$ cat src/rtl/jk7_down_counter.sv
// jk7_down_counter: modulo-7 down counter built from JK flip-flop cells,
// with cascadable borrow out and a sticky underflow flag.
module jk7_down_counter (
   input  logic       Cp,
   input  logic       R,
   input  logic       En,
   input  logic       Ld,
   input  logic [2:0] D,
   input  logic       Clr,
   output logic       y1,
   output logic       y2,
   output logic       y3,
   output logic       Bo,
   output logic       Uf
);
   logic [2:0] q;
   logic [2:0] nxt;
   logic [2:0] j;
   logic [2:0] k;
   logic       wrap;
   // Illegal state 7 recovers to 6 whenever no load is requested.
   always_comb begin
      nxt = Ld ? ((D == 3'd7) ? 3'd6 : D)
          : (q == 3'd7) ? 3'd6
          : En ? ((q == 3'd0) ? 3'd6 : 3'(q - 3'd1))
          : q;
      j = nxt & ~q;
      k = ~nxt & q;
   end
   assign wrap = En & ~Ld & (q == 3'd0);
   assign Bo   = wrap;
   assign {y3, y2, y1} = q;
   always_ff @(posedge Cp or negedge R) begin
      if (!R) begin
         q  <= 3'd0;
         Uf <= 1'b0;
      end else begin
         for (int i = 0; i < 3; i++) q[i] <= (j[i] & ~q[i]) | (~k[i] & q[i]);
         Uf <= wrap | (Uf & ~Clr);
      end
   end
endmodule

$ cat config.mk
export PLATFORM = asap7
export DESIGN_NAME = jk7_down_counter
export DESIGN_NICKNAME = d
export VERILOG_FILES = /design/src/rtl/jk7_down_counter.sv
export SDC_FILE = /design/constraint.sdc
export NUM_CORES = 1
export LEC_CHECK = 0
export ABC_AREA = 1
export BUFFER_PORTS_ARGS = -buffer_cell BUFx2_ASAP7_75t_R
export CORE_AREA = 1 1 5.1 5.3
export CORNER = BC
export DETAILED_ROUTE_END_ITERATION = 6
export DIE_AREA = 0 0 6.1 6.3
export GPL_TIMING_DRIVEN = 0
export PLACE_DENSITY = 0.52
export SYNTH_ARGS = -nofsm -noshare
export SYNTH_HDL_FRONTEND = slang
export SYNTH_SLANG_ARGS = --single-unit
$ cat constraint.sdc
# times in ps, capacitances in fF
create_clock -name Cp -period 210 [get_ports Cp]
set_clock_uncertainty 5 [all_clocks]
set_input_delay 10.5 -clock Cp [delete_from_list [all_inputs] [get_ports Cp]]
set_output_delay 10.5 -clock Cp [all_outputs]
set_load 5 [all_outputs]
==> key figures, run 1 <==
Run status
  – Outcome: finished, final reports clean

Global routing
  – Tot GR Track Use: 2.85%
  – Vias in the first global route: 372
  – Total grt overflow: 0
  – First-pass GRT wire length: 132 µm
  – Largest net degree at the start of global routing: 6

Clock tree
  – # clock sinks: 4
  – Number of setup buffers added after CTS: 0
  – Clk root buf: BUFx2
  – Clock Latency Late Sink: 25 ps
  – CTS tree: done
  – Clock Pin Slew Worst Setup and Hold Paths: 7 ps
  – Cts bufs inserted: 3
  – CTS H-tree lvls: 1
  – Deepest clock path buffer count: 2

Worst setup path
  – Req. time, crit path: 195 ps
  – Reg2reg start: q[1]
  – CP Launch Type: flip-flop
  – Crit end category: output pin
  – Critical path peak fanout: 3
  – Kind of critical path: reg -> out
  – Critical path origin: q[1]
  – Worst EP arrival: 148 ps

Drt
  – Drt wl/cell: 0.856 µm
  – DRC violations left: 0
  – WL final: 77 µm
  – DR iter-0 viols: 0
  – Vias per cell: 4.02
  – Pre-antenna DRT Iters: 1
  – DRT antenna net count: 0
  – DR vias: 362

Yosys
  – Synth Warn #: 1
  – Distinct cells, synth: 15
  – Post-synthesis sequential area ratio: 33.2%
  – Largest cells by area after synthesis: DFFASRHQNx1 (33%), NAND2x1 (9.6%), AOI21x1 (7.7%), NOR2x1 (7.7%), NAND3x1 (7.0%)
  – Mapped cell area: 4.56 µm²
  – Top cell type's share of synthesized area: 33.2%
  – Leading area contributor after synthesis: DFFASRHQNx1
  – Avg Inst Size Synth: 0.130 µm²
  – #FFs+latches synth: 4
  – Gate Count Post-Synth: 35

Finish
  – Final instance area: 7.17 µm²
  – Fin nets: 70
  – Fraction of layout cells with a size suffix above 1: 51.7%
  – Antenna cell count: 0
  – Final Core Density: 43.7%
  – Layout area overhead: 57.2%

Placement
  – Post-DP HPWL: 70.4 µm
  – Pre-CTS WS: 72.9 ps
  – Area after DPL: 6.44 µm²
  – IO buf count: 12
  – GP Congestion: 0.461

Die
  – Initial core utilization: 27.8%
  – Die X: 6.10 µm
  – Core Region: 16.4 µm²
  – I/O pin count: 13
  – Row count: 15
  – Die Y: 6.30 µm
  – Die area: 38.4 µm²

Timing
  – Hold Slack: 2.66 ps
  – Fin crit share: 77.7%
  – Setup TNS: 0 ps
  – Worst slew pin tran: 41.1 ps
  – Final hold violations: 0
  – Max Freq: 6130 MHz
  – RSZ-0062 raised after global routing: false
  – Final setup fails: 0
  – Final setup margin: 46.9 ps
  – Min Tclk post-route: 163 ps
  – Slew Viols, Final: 0
  – Slew HR: 87.2%

Worst hold path
  – HP Start: D[0]
  – Hold Crit Class: in -> reg

Power and ir drop
  – Power Dens Cells: 15,100 nW/µm²
  – Peak VDD IR: 2770 µV
  – Leakage power: 3.42 nW

Run
  – Max-cap viol count: 0
## kinds of logic after synthesis
group	after synthesis	synth area share (%)
AND/OR/NAND/NOR	14	32.6
buffers and inverters	8	11.5
AO/OA/AOI/OAI	7	17.9
flip-flops	4	33.2
XOR/XNOR	1	3.83
other	1	0.958
## path summary, 6_finish.rpt
check	to	slack (ps)	depth (start not counted)
max reg2reg	q[1]	93	3
min in group asynchronous	q[0]	9	4
min reg2reg	Uf	34	1
min	q[0]	3	4
max	Bo	47	5
max in group asynchronous	q[1]	180	4
## flip-flops by register name, summed over array words and instances, names as in the netlist
register and flops:
q 3, Uf 1
## layer usage
layer	global-route usage, %	vias up	routed length (µm)
M1	-	150	-
M2	5.16	188	27
M3	4.56	15	32
M7	0	-	0
M4	1.49	9	8
M6	0	0	0
M5	3.16	0	8
## worst max-delay path, stage by stage (launching register included)
cell         delay (ps)
DFFASRHQNx1          54
NAND2x2              18
INVx1                 9
NAND2x1              13
NOR2x1                8
BUFx2                20
## synthesized netlist by cell type (all sizes together)
| master | instances |
|---|---|
| AND2 | 1 |
| OAI21 | 2 |
| OAI22 | 1 |
| AOI21 | 3 |
| NAND2 | 7 |
| TIEHI | 1 |
| NAND3 | 2 |
| XOR2 | 1 |
| NOR2 | 4 |
| BUF | 1 |
| DFFASRHQN | 4 |
| AO21 | 1 |
| INV | 7 |
## layout make-up
| class | instances | area, µm² |
|---|---|---|
| well taps | 30 | 0.875 |
| repair buffers | 19 | 1.39 |
| inverters | 7 | 0.379 |
| flip-flops and latches | 4 | 1.52 |
| fillers | 103 | 9.23 |
| tie cells | 4 | 0.175 |
| plain buffers | 1 | 0.146 |
| clock buffers | 3 | 0.219 |
| multi-input cells | 22 | 2.48 |
## power breakdown
part | internal [mW] | leakage, nW | switching (mW) | total, mW
clock | 0.0188 | 0.130 | 0.0105 | 0.0293
sequential | 0.0270 | 0.454 | 0.00423 | 0.0312
combinational | 0.0193 | 2.83 | 0.0288 | 0.0481
total | 0.0650 | 3.42 | 0.0436 | 0.109
## repair_timing
action,4_1_cts,5_1_grt
hold buffers,7,0
gates resized for setup,0,0
hold endpoints to repair,7,0
## layout by cell type, fill, tap and decap left out
cell / count
NOR2x1: 4
AOI21x1: 3
INVx1: 2
NAND2x2: 2
XOR2x1: 1
TIEHIx1: 4
DFFASRHQNx1: 4
OAI21x1: 2
BUFx6f: 1
AO21x1: 1
AND2x2: 1
NAND3x1: 2
OAI22x1: 1
NAND2x1: 5
INVx2: 5
BUFx2: 22
## through the flow
step / power, mW / std cells
2_1_floorplan: 0.0657 / 38
3_3_place_gp: 0.0773 / 80
3_5_place_dp: 0.0773 / 80
4_1_cts: 0.110 / 90
5_1_grt: 0.113 / 90
6_report: 0.109 / 90
No activity file was read; power rests on OpenSTA's default activity.
==> inputs of run 2 (changes only) <==
- ABC_AREA: 1 -> 0
- PLACE_DENSITY: 0.52 -> 0.47
- clock period: 210 -> 150 ps (I/O delays scaled with it)
==> key figures, run 2 <==
Clock tree
  – Clk root buf: BUFx2
  – # clock sinks: 4
  – Deepest clock path buffer count: 2
  – Clock Pin Slew Worst Setup and Hold Paths: 7 ps
  – CTS H-tree lvls: 1
  – Clock Latency Late Sink: 25 ps
  – Cts bufs inserted: 3
  – CTS tree: done

Finish
  – Fillers: 97
  – Fin nets: 61
  – Multi-input gate area: 1.78 µm²
  – Layout area overhead: 69.2%
  – Fraction of layout cells with a size suffix above 1: 54.9%
  – Final instance area: 6.09 µm²
  – Max FFs per register: 3
  – Biggest register: q
  – Biggest regs: q: 3 flops, Uf: 1 flops
  – Register area: 1.52 µm²
  – Most frequent cells in the layout: BUFx2 (18), INVx1 (6), DFFASRHQNx1 (4), TIEHIx1 (4), AO21x1 (3)
  – Antenna cell count: 0
  – Commonest non-fill, non-tap cell in the layout: BUFx2

Die
  – I/O pin count: 13
  – Die Y: 6.30 µm
  – Row count: 15
  – Die X: 6.10 µm
  – Initial core utilization: 22.0%
  – Die area: 38.4 µm²
  – Core Region: 16.4 µm²

Timing
  – Max Freq: 6880 MHz
  – Slew HR: 85.9%
  – Worst slew pin tran: 45.1 ps
  – Fin crit share: 96.9%
  – Slew Viols, Final: 0
  – Final setup fails: 0
  – Setup TNS: 0 ps
  – Hold Slack: 0.405 ps
  – Min Tclk post-route: 145 ps
  – RSZ-0062 raised after global routing: false
  – Final hold violations: 0

Yosys
  – Distinct cells, synth: 14
  – Leading area contributor after synthesis: DFFASRHQNx1
  – Gate Count Post-Synth: 28
  – Mapped cell area: 3.60 µm²
  – Top cell type's share of synthesized area: 42.1%
  – Avg Inst Size Synth: 0.129 µm²
  – Synth Warn #: 1
  – Count leader, synth: INVx1
  – Largest cells by area after synthesis: DFFASRHQNx1 (42%), XNOR2x2 (8.9%), AO21x1 (7.3%), INVx1 (7.3%), AND2x2 (4.9%)
  – Primary FF master, synth: DFFASRHQNx1
  – Asr flop ratio synth: 100%
  – Most frequent cells after synthesis: INVx1 (6), DFFASRHQNx1 (4), AO21x1 (3)
  – #FFs+latches synth: 4
  – Post-synthesis sequential area ratio: 42.1%

Drt
  – Vias per cell: 3.78
  – DR iter-0 viols: 0
  – DR vias: 306
  – Pre-antenna DRT Iters: 1
  – M4 wire len: 6 µm
  – DRT antenna net count: 0
  – DRC violations left: 0
  – DR WL M3: 31 µm
  – WL final: 73 µm
  – Drt wl/cell: 0.901 µm
  – Wire length on M2: 29 µm

Worst setup path
  – Crit-path max cell delay: 45 ps
  – CP Launch Type: flip-flop
  – Kind of critical path: reg -> out
  – Cells along the critical path: AND2x4, AND4x2, BUFx3
  – Critical path peak fanout: 3
  – Worst EP arrival: 133 ps
  – Crit end category: output pin
  – Slowest cell on crit path: DFFASRHQNx1
  – Req. time, crit path: 138 ps

Worst hold path
  – Hold Crit Class: in -> reg

Power and ir drop
  – Peak VDD IR: 4670 µV
  – Leakage power: 3.01 nW
  – Power Dens Cells: 23,600 nW/µm²
  – Final Power: 144 µW

Placement
  – Post-DP HPWL: 58.6 µm
  – IO buf count: 12
  – GP Congestion: 0.458
  – Area after DPL: 5.48 µm²

Global routing
  – Total grt overflow: 0
  – Tot GR Track Use: 2.81%
  – Vias in the first global route: 342
  – Largest net degree at the start of global routing: 7
  – First-pass GRT wire length: 132 µm

Run status
  – Outcome: finished, final reports clean

Run
  – Max-cap viol count: 0
[run 2: cell types whose count changed after synthesis, moves of 3 or more]
cell     delta
INVx2       -5
INVx1       +4
NAND2x1     -3
NOR2x1      -3
AOI21x1     -3
[run 2: kinds of logic (layout without fill, tap and decap cells)]
logic type             Yosys count  after routing  share of synthesized area, %
buffers and inverters            6             26                          7.29
other                            1              4                          1.21
flip-flops                       4              4                          42.1
XOR/XNOR                         2              2                          8.91
AO/OA/AOI/OAI                    5              5                          13.8
AND/OR/NAND/NOR                 10             10                          26.7
[run 2: timing repair]
item	in CTS	in global routing
setup buffers	1	0
setup endpoints to repair	1	1
gates resized for setup	0	1
hold buffers	4	0
hold endpoints to repair	5	0
[run 2: final timing paths]
| path | slack (ps) | endpoint | cells after the start | start |
|---|---|---|---|---|
| max in group asynchronous | 122 | q[0] | 4 | R |
| setup reg to reg | 15 | q[2] | 4 | q[0] |
| min in group asynchronous | 7 | Uf | 4 | R |
| setup / recovery | 5 | Bo | 3 | q[0] |
| hold reg to reg | 45 | Uf | 2 | Uf |
| hold / removal | 0.4 | q[0] | 3 | D[0] |
[run 2: final cells by class]
class,instances,share of cell area (%)
tie,4,2.87
multi-input combinational,17,29.2
clock buffer,3,3.59
sequential,4,24.9
inverter,6,4.31
tap,30,14.4
timing repair buffer,17,20.8
[run 2: layer usage]
| layer | vias to the layer above | share of wire [%] | global-route usage (%) |
|---|---|---|---|
| M7 | - | 0 | 0 |
| M6 | 0 | 0 | 0 |
| M5 | 0 | 6.8 | 2.29 |
| M4 | 8 | 8.2 | 1.15 |
| M3 | 21 | 42 | 4.96 |
| M2 | 148 | 40 | 5.55 |
| M1 | 129 | - | - |
[run 2: worst max-delay path: cells and delay by family, from the launching register on]
| family | cells | cell delay (ps) |
|---|---|---|
| flip-flops | 1 | 45 |
| AND/OR/NAND/NOR | 2 | 45 |
| buffers and inverters | 1 | 17 |
[run 2: per-stage QoR]
step | std cells | setup WS [ps] | utilization (%)
floorplan | 31 | 13.7 | -
global placement | 73 | 19.0 | 33.4
detailed placement | 73 | 19.2 | 33.4
CTS | 81 | 2.33 | 37.1
global route | 81 | 0.622 | 37.2
finish | 81 | 4.58 | 37.2
[run 2: power by group]
| part | switching, mW | leakage [nW] | internal (mW) |
|---|---|---|---|
| combinational | 0.0258 | 2.42 | 0.0310 |
| clock | 0.0148 | 0.130 | 0.0263 |
| sequential | 0.00765 | 0.450 | 0.0383 |
| total | 0.0483 | 3.01 | 0.0956 |
==> inputs of run 3 (changes only) <==
- CELL_PAD_IN_SITES_DETAIL_PLACEMENT: default -> 0
- CELL_PAD_IN_SITES_GLOBAL_PLACEMENT: default -> 2
- PLACE_DENSITY: 0.47 -> 0.68
==> key figures, run 3 (same netlist as run 2, synthesis figures left out) <==
Die
  – Die X: 6.10 µm
  – Core Region: 16.4 µm²
  – Die area: 38.4 µm²
  – Die Y: 6.30 µm
  – Initial core utilization: 22.0%
  – I/O pin count: 13
  – Row count: 15

Run status
  – Outcome: finished, final reports clean

Power and ir drop
  – Leakage power: 3.21 nW
  – Power Dens Cells: 23,300 nW/µm²
  – P_sw: 49.4 µW
  – Peak VDD IR: 4100 µV
  – Pint: 97.8 µW
  – Net Sw Frac: 33.6%
  – Clk network pwr share: 28.2%
  – Comb power frac: 40.5%
  – Sequential share of power: 31.3%

Drt
  – DR vias: 309
  – Drt wl/cell: 0.904 µm
  – DR iter-0 viols: 1
  – Top routing layer in use: M5
  – WL final: 75 µm
  – Wire length on M2: 24 µm
  – Vias per cell: 3.72
  – DRC violations left: 0
  – M4 wire len: 7 µm
  – DRT antenna net count: 0
  – Pre-antenna DRT Iters: 2
  – DR WL M3: 36 µm

Timing
  – RSZ-0062 raised after global routing: false
  – Slew HR: 86.0%
  – Final hold violations: 0
  – Slew Viols, Final: 0
  – Min Tclk post-route: 146 ps
  – Final setup fails: 0
  – Max Freq: 6870 MHz
  – Worst slew pin tran: 44.7 ps
  – Fin crit share: 97.1%

Finish
  – Layout area overhead: 75.3%
  – Biggest register: q
  – Commonest non-fill, non-tap cell in the layout: BUFx2
  – Final instance area: 6.31 µm²
  – Antenna cell count: 0
  – Biggest regs: q: 3 flops, Uf: 1 flops
  – Non-filler instance count after layout: 83
  – Fin nets: 63
  – Most frequent cells in the layout: BUFx2 (19), INVx1 (6), DFFASRHQNx1 (4), TIEHIx1 (4), AO21x1 (3)
  – Fraction of layout cells with a size suffix above 1: 56.6%
  – Max FFs per register: 3
  – Final Core Density: 38.5%

Placement
  – Cell total after placement: 73
  – IO buf count: 12
  – Post-DP HPWL: 61.6 µm
  – Area after DPL: 5.48 µm²
  – GP Congestion: 0.457

Clock tree
  – CTS H-tree lvls: 1
  – Deepest clock path buffer count: 2
  – # clock sinks: 4
  – Cts bufs inserted: 3
  – Clock Latency Late Sink: 25 ps
  – CTS tree: done
  – Clk root buf: BUFx2
  – Clock Pin Slew Worst Setup and Hold Paths: 7 ps

Worst setup path
  – Slowest cell on crit path: DFFASRHQNx1
  – CP Launch Type: flip-flop
  – Req. time, crit path: 138 ps
  – Kind of critical path: reg -> out
  – Top delay family on crit path: flip-flops
  – Crit end category: output pin
  – Crit-path max cell delay: 47 ps
  – Worst EP arrival: 133 ps
  – Cells along the critical path: AND2x4, AND4x2, BUFx6f
  – Buf+Inv Stages, Crit Path: 1
  – Critical path peak fanout: 3

Global routing
  – Tot GR Track Use: 2.73%
  – Vias in the first global route: 339
  – Total grt overflow: 0
  – Largest net degree at the start of global routing: 7
  – First-pass GRT wire length: 124 µm

Run
  – Max-cap viol count: 0

Worst hold path
  – Hold Crit Class: in -> reg
[run 3: cell count changes in the layout (fill, tap and decap cells not counted)]
cell / change
BUFx2: +1
BUFx6f: +1
[run 3: worst paths after layout]
check	cells after the start	slack, ps	start	endpoint
min in group asynchronous	4	6	R	Uf
min reg2reg	2	45	Uf	Uf
max	3	4	q[0]	Bo
max reg2reg	4	13	q[0]	q[2]
max in group asynchronous	4	123	R	q[0]
min	3	3	Ld	q[0]
[run 3: per-stage QoR]
stage	hold WS [ps]	setup TNS (ps)	power (mW)	setup slack [ps]
4_1_cts	2.84	-0.824	0.146	-0.824
2_1_floorplan	-14.4	0	0.0834	13.7
6_report	2.69	0	0.147	4.34
3_3_place_gp	0.0681	0	0.0987	19.9
3_5_place_dp	0.0637	0	0.0993	19.4
5_1_grt	2.43	0	0.153	0.649
[run 3: layout make-up]
class	instances	area, µm²
Clock buffer	3	0.219
Fill cell	97	10.1
Inverter	6	0.262
Multi-Input combinational cell	17	1.78
Sequential cell	4	1.52
Tap cell	30	0.875
Tie cell	4	0.175
Timing Repair Buffer	19	1.49
[run 3: routing by layer]
metal	up-vias	global-route usage, %
M1	133	-
M2	148	4.32
M3	18	5.13
M4	10	1.03
M5	0	3.05
M6	0	0
M7	-	0
[run 3: power groups by stage]
stage | combinational [mW] | sequential [mW] | clock (mW)
after floorplan | 0.0377 | 0.0457 | 0
after global placement | 0.0518 | 0.0469 | 0
after detailed placement | 0.0521 | 0.0472 | 0
after CTS | 0.0575 | 0.0467 | 0.0420
after global routing | 0.0621 | 0.0466 | 0.0443
final | 0.0596 | 0.0461 | 0.0415
[run 3: worst register-to-register path, delay by kind of cell, from the launching register on]
kind                      cells  stage delay [ps]
and+or+nand+nor               1               19
AOI/OAI and AO/OA             1               13
DFF                           1               47
xor gates and xnor gates      1               21
buffers and inverters         1               18
[run 3: repair_timing]
item | CTS | global route
setup buffers | 1 | 1
hold endpoints to repair | 6 | 0
resized for setup | 3 | 0
endpoints found under the setup margin | 1 | 1
pin swaps | 1 | 0
hold buffers | 5 | 0
